$ cat src/rtl/lpc_frame_scheduler.sv
`default_nettype none
// ============================================================================
//  Module   : lpc_frame_scheduler
//  Purpose  : Frame-level sequencer for the LPC analysis front end. Ping-pongs
//             two FRAME_LEN-sample banks between the sample stream and the
//             autocorrelation datapath, launches one autocorrelation run per
//             filled bank, captures R[0..NLAGS-1] and holds them behind a
//             valid/ready handshake for the Levinson-Durbin stage.
//  Ports    : clk, reset            - clock, async active-high reset
//             s_valid/s_ready/s_data - sample stream in
//             wen/wbank/waddr/wdata  - frame RAM write port
//             rbank                  - bank read by autocorrelation datapath
//             ac_reset/ac_ready      - run start pulse / run complete
//             ac_wsel/ac_y           - one-hot lag select / lag value
//             r_valid/r_ready        - result set handshake
//             r_sel/r_data           - result read mux (0 beyond last lag)
//             err                    - sticky: a run ended with lags missing
//  Revision : 1.0 - initial release
// ============================================================================
module lpc_frame_scheduler #(
  parameter int NLAGS     = 11,
  parameter int FRAME_LEN = 256
) (
  input  logic             clk,
  input  logic             reset,
  input  logic             s_valid,
  output logic             s_ready,
  input  logic [15:0]      s_data,
  output logic             wen,
  output logic             wbank,
  output logic [7:0]       waddr,
  output logic [15:0]      wdata,
  output logic             rbank,
  output logic             ac_reset,
  input  logic             ac_ready,
  input  logic [NLAGS-1:0] ac_wsel,
  input  logic [31:0]      ac_y,
  output logic             r_valid,
  input  logic             r_ready,
  input  logic [3:0]       r_sel,
  output logic [31:0]      r_data,
  output logic             err
);

  localparam logic [7:0] LAST_ADDR = 8'(FRAME_LEN - 1);
  localparam logic [3:0] LAST_LAG  = 4'(NLAGS - 1);

  typedef enum logic [1:0] {
    IDLE = 2'd0,
    RUN  = 2'd1,
    HOLD = 2'd2
  } state_t;

  state_t           state;
  state_t           state_n;
  logic             start_run;
  logic             finish_run;
  logic             result_taken;
  logic [1:0]       full;
  logic [1:0]       full_n;
  logic             wrap;
  logic [NLAGS-1:0] mask;
  logic [1:0]       run_cnt;
  logic [31:0]      res [NLAGS];

  // Writer side: combinational handshake, gated off while reset is held.
  assign s_ready = !full[wbank] && !reset;
  assign wen     = s_valid && s_ready;
  assign wdata   = s_data;
  assign wrap    = wen && (waddr == LAST_ADDR);

  // Next-state and control decode.
  always_comb begin
    state_n      = state;
    start_run    = 1'b0;
    finish_run   = 1'b0;
    result_taken = 1'b0;
    case (state)
      IDLE: begin
        if (full[rbank]) begin
          start_run = 1'b1;
          state_n   = RUN;
        end
      end
      RUN: begin
        // run_cnt saturates at 2: ac_ready left over from a previous run is
        // ignored during the first two cycles of a new run.
        if (ac_ready && (run_cnt == 2'd2)) begin
          finish_run = 1'b1;
          state_n    = HOLD;
        end
      end
      HOLD: begin
        if (r_valid && r_ready) begin
          result_taken = 1'b1;
          state_n      = IDLE;
        end
      end
      default: state_n = IDLE;
    endcase
  end

  // Set (writer) and clear (scheduler) never hit the same bank in one cycle:
  // the writer only targets a non-full bank, the scheduler only frees a full one.
  always_comb begin
    full_n = full;
    if (finish_run) full_n[rbank] = 1'b0;
    if (wrap)       full_n[wbank] = 1'b1;
  end

  always_ff @(posedge clk or posedge reset) begin
    if (reset) state <= IDLE;
    else       state <= state_n;
  end

  always_ff @(posedge clk or posedge reset) begin
    if (reset) begin
      full     <= 2'b00;
      wbank    <= 1'b0;
      waddr    <= 8'd0;
      rbank    <= 1'b0;
      ac_reset <= 1'b1;
      r_valid  <= 1'b0;
      err      <= 1'b0;
      mask     <= '0;
      run_cnt  <= 2'd0;
      for (int i = 0; i < NLAGS; i++) res[i] <= 32'd0;
    end else begin
      ac_reset <= start_run;
      full     <= full_n;

      if (wen) begin
        waddr <= waddr + 8'd1;
        if (wrap) wbank <= ~wbank;
      end

      if (start_run) begin
        mask    <= '0;
        run_cnt <= 2'd0;
      end else if (state == RUN) begin
        mask <= mask | ac_wsel;
        if (run_cnt != 2'd2) run_cnt <= run_cnt + 2'd1;
      end

      // Several select bits in one cycle all load the same ac_y.
      for (int i = 0; i < NLAGS; i++) begin
        if ((state == RUN) && ac_wsel[i]) res[i] <= ac_y;
      end

      if (finish_run) begin
        rbank   <= ~rbank;
        r_valid <= 1'b1;
        err     <= err | (mask != {NLAGS{1'b1}});
      end else if (result_taken) begin
        r_valid <= 1'b0;
      end
    end
  end

  always_comb begin
    r_data = 32'd0;
    if (r_sel <= LAST_LAG) r_data = res[r_sel];
  end

endmodule
`default_nettype wire
$ cat config.mk
export PLATFORM = asap7
export DESIGN_NAME = lpc_frame_scheduler
export DESIGN_NICKNAME = d
export VERILOG_FILES = /design/src/rtl/lpc_frame_scheduler.sv
export SDC_FILE = /design/constraint.sdc
export NUM_CORES = 1
export LEC_CHECK = 0
export ABC_AREA = 1
export BUFFER_PORTS_ARGS = -buffer_cell BUFx2_ASAP7_75t_R
export CAP_MARGIN = 20
export CORE_UTILIZATION = 25
export CORNER = BC
export CTS_CLUSTER_DIAMETER = 50
export DETAILED_ROUTE_END_ITERATION = 8
export HOLD_SLACK_MARGIN = 2.0
export PLACE_DENSITY = 0.43
export SETUP_SLACK_MARGIN = 2.0
export SYNTH_ARGS = -nofsm -noshare
export SYNTH_HDL_FRONTEND = slang
export SYNTH_SLANG_ARGS = --single-unit
$ cat constraint.sdc
# times in ps, capacitances in fF
create_clock -name clk -period 1357 [get_ports clk]
set_clock_uncertainty 20 [all_clocks]
set_input_delay 135.7 -clock clk [delete_from_list [all_inputs] [get_ports clk]]
set_output_delay 135.7 -clock clk [all_outputs]
set_load 5 [all_outputs]
==> run metrics, run 1 <==
status=finished, final reports clean; M3 WL=3580 um; Longest Clk Path Bufs=3; max-cap violations=0; clock slew at reported path FFs=15 ps; CTS sink cnt=382; worst path cell trace=BUFx4 > INVx4 > BUFx6f > AND2x2 > OAI21x1 > OAI21x1 > OAI21x1 > BUFx2; Synth Warn #=1; worst hold margin=17.9 ps; hpwl dp=4180 um; highest-delay cell along the critical path=INVx4; initial core utilization=25.3%; sequential-to-total area share from yosys stat=48.4%; worst-margin pin slew=273 ps; Remaining DRCs=0; largest family of logic cells by synthesized area=compound AO/OA/AOI/OAI gates; most frequent CP cell=OAI21x1; crit start category=input port; Final Max Slew Viols=0; Simple-Gate Fraction of Synth Area=15.9%; largest net degree at the start of global routing=120; CP Capture Type=primary output; RD Place Congestion=0.535; Rel. slew slack=14.8%; GRT overflow=0; global-route wire length before repair=11200 um; complex-gate fraction of the synthesized area=26.9%; Worst VDD drop=1530 uV; area of the die=1340 um2; Detailed Routing Iterations Pass 1=4; 1st-iter DRT viols=386; I/O pins=131; diode count=0; WL M4=516 um; setup TNS=0 ps; final worst-path setup slack=741 ps; Fin. Hold Viols=0; M2 Wirelength=3280 um; height of the die=roughly 37 um; H-tree levels=1; Avg Inst Size Synth=0.153 um2; drt wl/cell=2.93 um; Via density=~7.3; most frequent cells in the layout=DFFASRHQNx1, TIEHIx1, NOR2x1, AO21x1, AO21x2; Core Area=between 1000 and 1500 um2; Tot GR Track Use=6.72%; share of cells above drive strength 1=between 10% and 20%; postcts setup bufs=0; # resized after CTS=0; Gate Count Post-Synth=1957; Cell variety after synth=32; Period minus WS final=616 ps; port bufs=98; nets@finish=2342; adder-cell area share of the yosys netlist=0%; Mapped Area=299 um2; pre-CTS setup slack=748 ps; post-route ant nets=0; Syn-to-layout area delta=7.61%; Setup Viol. Count Final=0; Clock Latency Late Sink=76 ps; leakage=134 nW; CTS tree=built; standard-cell row count=approximately 130; RSZ-0062 raised after global routing=false; period utilisation layout=45.4%; CTS root buf=BUFx8; CP Class=input port to primary output; PD cells=6290 nW/um2; CTS buffer count=22; Total Power=roughly 2.0 mW; total number of vias=19.1k; Max Clock Freq=1.62 GHz; vias in the first global route=17.5k; Max Fanout on Critical Path=109; Hold Crit Class=flop to flop; Critical Path Max Stage Delay=62 ps; Die X=36.6 um; Routed WL=around 7600 um; hold-fix buffers at CTS=0; XOR/XNOR Fraction of Synth Area=less than 1%; Arr. time, crit path=461 ps; CP Data Required Time=1201 ps; Yosys reg bits=382
synth_stat cells:
library cell / instances / area, um2
DFFASRHQNx1: 382 / 145
NOR2x1: 366 / 32.0
AO21x1: 301 / 26.3
AO21x2: 160 / 16.3
OAI21x1: 133 / 15.5
AOI21x1: 128 / 14.9
BUFx2: 105 / 7.65
NAND2x1: 72 / 6.30
INVx1: 66 / 2.89
BUFx3: 49 / 4.29
AND3x1: 40 / 3.50
AND2x2: 34 / 2.97
AOI221x1: 31 / 6.33
BUFx12f: 25 / 6.56
BUFx6f: 17 / 2.48
OA21x2: 12 / 1.22
AND3x4: 8 / 1.63
XOR2x2: 8 / 1.28
BUFx4: 2 / 0.204
BUFx4f: 2 / 0.233
INVx2: 2 / 0.117
INVx3: 2 / 0.146
NOR3x1: 2 / 0.321
OR4x1: 2 / 0.204
BUFx5: 1 / 0.117
INVx4: 1 / 0.0875
NAND3x1: 1 / 0.160
NAND3x2: 1 / 0.292
NOR2x2: 1 / 0.146
OR3x1: 1 / 0.0875
TIEHIx1: 1 / 0.0437
XOR2x1: 1 / 0.175
final timing paths:
path	start	end	slack [ps]	depth (start not counted)
worst min-delay path	err	err	18	1
min in group asynchronous	reset	res[293]	62	2
worst max register to register	state[1]	res[208]	1032	4
worst min register to register	err	err	18	1
max in group asynchronous	reset	res[87]	1041	4
worst max-delay path	r_sel[0]	r_data[24]	741	8
report_power, final:
| group | switching, mW | total [mW] | internal (mW) |
|---|---|---|---|
| combinational | 0.394 | 0.788 | 0.393 |
| clock | 0.160 | 0.340 | 0.180 |
| sequential | 0.176 | 0.898 | 0.721 |
cells by family (layout without fill, tap and decap cells):
| logic type | after synthesis | in the layout |
|---|---|---|
| compound gates | 765 | 765 |
| xor+xnor | 9 | 9 |
| buf+inv | 272 | 221 |
| flops | 382 | 382 |
| other cells | 1 | 382 |
| simple gates | 528 | 528 |
stage by stage:
| step | cell area [um2] | util, % | cells |
|---|---|---|---|
| after floorplan | 316 | - | 2338 |
| after global placement | 313 | 26.4 | 2568 |
| after detailed placement | 313 | 26.4 | 2568 |
| after CTS | 322 | 27.2 | 2605 |
| after global routing | 322 | 27.2 | 2605 |
| final | 322 | 27.2 | 2605 |
metal layers:
metal | part of all wire (%) | track usage, % | vias up
M3 | 47 | 13.3 | 769
M6 | 0.013 | 0.0230 | 0
M2 | 43 | 16.5 | 11400
M5 | 3.2 | 1.46 | 8
M4 | 6.8 | 1.57 | 119
M7 | 0 | 0 | -
M1 | - | - | 6743
sequential cells by signal, indices dropped and copies added (netlist names):
register / flops
state: 2
run_cnt: 2
rbank: 1
full: 2
waddr: 8
res: 352
wbank: 1
ac_reset: 1
mask: 11
r_valid: 1
err: 1
critical path: cells and delay by family:
family / cells / cell delay, ps
AND/OR/NAND/NOR: 1 / 43
buffers and inverters: 4 / 179
AO/OA/AOI/OAI: 3 / 34
area by class of cell:
class                      count  area, um2
sequential                   382        145
inverter                      71       3.28
tap                          318       9.27
clock buffer                  32       8.50
tie                          382       16.7
clock inverter                 5      0.933
fill                        5165        863
timing repair buffer         113       8.79
multi-input combinational   1302        130
Power figures use the tool's default switching activity.
==> run 2, diff against run 1 <==
clock period = 632 ps   (was 1357 ps; I/O delays follow)
==> run metrics, run 2 (synthesis gave the netlist of run 1 again) <==
Tot GR Track Use=6.71% (-0.0079 points); GRT overflow=0 (unchanged); worst-margin pin slew=232 ps (-40.8 ps); CP Data Required Time=549 ps (-653 ps); CTS tree=built; postcts setup bufs=0 (unchanged); CTS sink cnt=382 (unchanged); most frequent CP cell=OAI21x1; clock slew at reported path FFs=16 ps (about the same); Final Core Density=27.5% (+0.34 points); Detailed Routing Iterations Pass 1=4 (unchanged); share of cells above drive strength 1=19.0% (+2.2 points); Remaining DRCs=0 (unchanged); RSZ-0062 raised after global routing=false; Hold Crit Class=input port to flop; global-route wire length before repair=11300 um (+0.48%); crit path buf inv count=4 (unchanged); flop2flop setup slack=305 ps (-727 ps); Core Area=1190 um2 (unchanged); Setup Viol. Count Final=0 (unchanged); height of the die=36.6 um (unchanged); leakage=136 nW (+1.8%); status=finished, final reports clean; standard-cell row count=127 (unchanged); worst path cell trace=BUFx4 > INVx4 > BUFx6f > AO21x1 > AOI21x1 > OAI21x1 > OAI21x1 > BUFx2; Critical Path Max Stage Delay=80 ps (+18 ps); Period minus WS final=between 400 and 500 ps; diode count=0 (unchanged); RD Place Congestion=0.521 (-2.6%); filler instances=5245 (+1.5%); crit-path leading delay family=buffers and inverters; Arr. time, crit path=407 ps (-54 ps); Routed WL=7600 um (-0.31%); most frequent cells in the layout=DFFASRHQNx1, TIEHIx1, NOR2x1, AO21x1, AO21x2; Max Clock Freq=2.04 GHz; max reg flops=352 (unchanged); Max Fanout on Critical Path=77 (-29%); total number of vias=19.4k (+2.0%); initial core utilization=25.3% (unchanged); CP Capture Type=primary output; CTS root buf=BUFx8; Final Max Slew Viols=0 (unchanged); drt wl/cell=2.85 um (-2.6%); Die X=36.6 um (unchanged); nets@finish=2401 (+2.5%); PD cells=13300 nW/um2 (+110%); vias in the first global route=18.1k (+3.4%); area of the die=1340 um2 (unchanged); largest register by flop count=res; placement-stage cell area=313 um2 (+0.14%); CP Class=input port to primary output; Via density=7.29 (-0.34%); CTS buffer count=22 (unchanged); Worst VDD drop=2960 uV (+93%); setup TNS=0 ps (unchanged); port bufs=98 (unchanged); largest net degree at the start of global routing=133 (+11%); hold-fix buffers at CTS=55 (+55); crit start category=input port; I/O pins=131 (unchanged); 1st-iter DRT viols=446 (+16%); period utilisation layout=77.6%; # resized after CTS=0 (unchanged); Clock Latency Late Sink=77 ps (about the same); Longest Clk Path Bufs=3 (unchanged); highest-delay cell along the critical path=INVx4; H-tree levels=1 (unchanged); max-cap violations=0 (unchanged); Total Power=4.33 mW (+110%); Finished Cell Area=326 um2 (+1.2%); Syn-to-layout area delta=8.94%; Rel. slew slack=27.6% (+13 points); post-route ant nets=0 (unchanged); worst hold margin=7.02 ps (-10.9 ps); Top Registers=res (352), mask (11), waddr (8); hpwl dp=4210 um (+0.67%); Fin. Hold Viols=0 (unchanged)
-- run 2: through the flow --
stage / setup slack (ps) / std cells
final: 142 / 2667
after global routing: 114 / 2667
after CTS: 143 / 2666
after detailed placement: 151 / 2571
after global placement: 150 / 2571
after floorplan: 115 / 2338
-- run 2: per-layer routing --
metal | vias to the layer above | global-route usage [%] | part of all wire (%) | routed length (um)
M2 | 11700 | 17.1 | 45 | 3400
M3 | 830 | 13.3 | 47 | 3590
M1 | 6864 | - | - | -
M4 | 98 | 1.35 | 6.1 | 463
M7 | - | 0 | 0 | 0
M6 | 0 | 0.0138 | 0 | 0
M5 | 6 | 0.885 | 1.9 | 144
-- run 2: path summary, 6_finish.rpt --
kind	start	to	cells after the start
min in group asynchronous	reset	waddr[0]	5
min reg2reg	err	err	1
max	r_sel[0]	r_data[6]	8
min	ac_y[29]	res[253]	3
max reg2reg	state[1]	res[338]	4
max in group asynchronous	reset	res[114]	6
-- run 2: layout make-up --
class                           count  area [um2]  area share, %
Clock inverter                      7       0.846          0.259
Clock buffer                       33        8.05           2.47
Multi-Input combinational cell   1302         130           39.8
Tap cell                          318        9.27           2.84
Sequential cell                   382         145           44.4
Tie cell                          382        16.7           5.12
Timing Repair Buffer              172        13.3           4.06
Inverter                           71        3.35           1.03
-- run 2: worst register-to-register path, stage delays in order, from the launching register on --
cell and delay [ps]:
DFFASRHQNx1 87, AND3x2 96, BUFx3 76, NOR2x1 21, AO21x1 17
-- run 2: power breakdown --
group | switching [mW] | internal, mW
clock | 0.342 | 0.361
combinational | 0.852 | 0.849
sequential | 0.377 | 1.55
==> run 3, diff against run 2 <==
ABC_AREA = 0   (was 1)
clock period = 490 ps   (was 632 ps; I/O delays follow)
==> run metrics, run 3 <==
most numerous cell in the Yosys netlist=DFFASRHQNx1; FFs w/ async S/R, synth=100% (unchanged); Top Registers=res (352), mask (11), waddr (8); standard-cell row count=124 (-2.4%); Rel. slew slack=39.3% (+12 points); sw frac=34.3% (-1.9 points); H-tree levels=1 (unchanged); area of the die=1280 um2 (-4.7%); sequential-to-total area share from yosys stat=50.9% (+2.5 points); Finished Cell Area=326 um2 (+0.10%); period utilisation layout=around 78%; Fin. Hold Viols=0 (unchanged); vias in the first global route=17.9k (-1.4%); area leader, netlist=DFFASRHQNx1; Net Sw Power=2.06 mW (+31%); max-cap violations=0 (unchanged); Routed WL=7850 um (+3.3%); P_int=3.94 mW (+43%); reg2reg end=res[207]; share of cells above drive strength 1=35.4% (+16 points); Yosys reg bits=382 (unchanged); largest register by flop count=res; hpwl dp=4760 um (+13%); I/O pins=131 (unchanged); Final Max Slew Viols=0 (unchanged); Mapped Area=284 um2 (-5.0%); Seq pwr share=41.6% (-2.9 points); postcts setup bufs=0 (unchanged); initial core utilization=25.2% (-0.050 points); clock slew at reported path FFs=12 ps (-3 ps); port bufs=98 (unchanged); total number of vias=20.1k (+3.4%); global-route wire length before repair=11500 um (+2.0%); Simple-Gate Fraction of Synth Area=16.2% (+0.25 points); largest net degree at the start of global routing=80 (-40%); M3 WL=3720 um (+3.7%); Worst VDD drop=4370 uV (+47%); Clk network pwr share=16.5% (+0.3 points); largest family of logic cells by synthesized area=compound AO/OA/AOI/OAI gates; Die X=35.7 um (-2.4%); Longest Clk Path Bufs=3 (unchanged); post-route ant nets=0 (unchanged); Period minus WS final=382 ps; Tot GR Track Use=7.29% (+0.58 points); hold_sp=ac_wsel[10]; adder-cell area share of the yosys netlist=0% (unchanged); synth cell count leaders=DFFASRHQNx1, NAND2x1, OA21x2; Remaining DRCs=0 (unchanged); Max Clock Freq=between 2 and 3 GHz; placed cells=2535 (-1.4%); Core Area=1130 um2 (-4.8%); drt wl/cell=2.92 um (+2.5%); Arr. time, crit path=313 ps (-94 ps); flop2flop setup slack=125 ps (-180 ps); WL M4=538 um (+16%); worst-margin pin slew=194 ps (-37.4 ps); XOR/XNOR Fraction of Synth Area=0.569% (+0.082 points); M2 Wirelength=3470 um (+2.0%); Avg Inst Size Synth=0.150 um2 (-2.0%); diode count=0 (unchanged); CP Class=input port to primary output; Gate Count Post-Synth=1897 (-3.1%); Max Fanout on Critical Path=28 (-64%); 1st-iter DRT viols=392 (-12%); Cell variety after synth=30 (-6.3%); Yosys top cell area share=50.9% (+2.5 points); RD Place Congestion=0.533 (+2.4%); placement-stage cell area=308 um2 (-1.6%); Non-Filler Instances=2689 (+0.82%); RSZ-0062 raised after global routing=false; CP Data Required Time=421 ps (-128 ps); Top FF cell, synth=DFFASRHQNx1; nets@finish=2429 (+1.2%); Synth Warn #=1 (unchanged); Clock Latency Late Sink=74 ps (-2 ps); complex-gate fraction of the synthesized area=25.7% (-1.3 points); Syn-to-layout area delta=14.8%; setup TNS=0 ps (unchanged); crit start category=input port; CP Capture Type=primary output; R2R depth=6 (+2); worst flop-to-flop path startpoint=state[0]; PD cells=18400 nW/um2 (+39%); # resized after CTS=0 (unchanged); Via density=7.48 (+2.5%); Hold Crit Depth=3 (unchanged); status=finished, final reports clean; CTS sink cnt=382 (unchanged); largest cells by area after synthesis=DFFASRHQNx1, OA21x2, NAND2x1; leakage=158 nW (+16%); height of the die=35.7 um (-2.4%); CTS tree=built; Detailed Routing Iterations Pass 1=4 (unchanged); CTS root buf=BUFx8; GRT overflow=0 (unchanged); CTS buffer count=24 (+9.1%); Endpoint, Worst Hold=res[25]; Hold Crit Class=input port to flop; Setup Viol. Count Final=0 (unchanged); Comb pwr share=41.9% (+2.6 points); max reg flops=352 (unchanged); most frequent cells in the layout=DFFASRHQNx1, TIEHIx1, NAND2x1, OA21x2, BUFx2
-- run 3: critical path: stages --
cell,delay (ps)
BUFx2,37
INVx2,40
AND2x2,49
BUFx6f,32
AOI22x1,19
AO32x1,24
BUFx2,23
-- run 3: stage by stage --
step                total power, mW  worst slack (ps)  utilization (%)  hold slack [ps]
floorplan                      4.69              87.0                -             17.0
global placement               4.98               111             27.3             18.6
detailed placement             4.98               108             27.3             19.2
CTS                            6.03               112             28.9             2.03
global route                   6.20               102             28.9             2.78
finish                         6.01               108             28.9             5.77
-- run 3: worst max path at each step --
stage                   from    endpoint  slack, ps
finish              r_sel[1]   r_data[9]        108
global route        r_sel[1]   r_data[9]        102
CTS                 r_sel[1]  r_data[22]        112
detailed placement  r_sel[1]   r_data[9]        108
global placement    r_sel[1]  r_data[22]        111
floorplan              reset    ac_reset         87
-- run 3: logic make-up after synthesis --
logic type / after synthesis
flip-flops: 382
AO/OA/AOI/OAI: 695
XOR/XNOR: 10
buffers and inverters: 287
AND/OR/NAND/NOR: 522
other: 1
-- run 3: cell type report --
cell class | count | area [um2]
tie | 382 | 16.7
tap | 311 | 9.07
timing repair buffer | 255 | 20.4
fill | 5114 | 802
inverter | 89 | 4.05
sequential | 382 | 145
clock inverter | 9 | 1.27
multi-input combinational | 1227 | 121
clock buffer | 34 | 9.07
-- run 3: repair_timing --
| item | 4_1_cts | 5_1_grt |
|---|---|---|
| setup endpoints to repair | 0 | 0 |
| hold endpoints to repair | 443 | 0 |
| hold buffers | 111 | 0 |
-- run 3: power by group through the flow --
stage	sequential (mW)	combinational, mW	clock, mW
2_1_floorplan	2.50	2.19	0
3_3_place_gp	2.52	2.46	0
3_5_place_dp	2.52	2.46	0
4_1_cts	2.50	2.52	1.01
5_1_grt	2.53	2.63	1.04
6_report	2.50	2.52	0.991
-- run 3: per-layer routing --
| metal | up-vias | global-route usage [%] |
|---|---|---|
| M1 | 6911 | - |
| M2 | 12100 | 18.9 |
| M3 | 941 | 14.4 |
| M4 | 124 | 1.38 |
| M5 | 4 | 0.898 |
| M6 | 0 | 0.00978 |
| M7 | - | 0 |
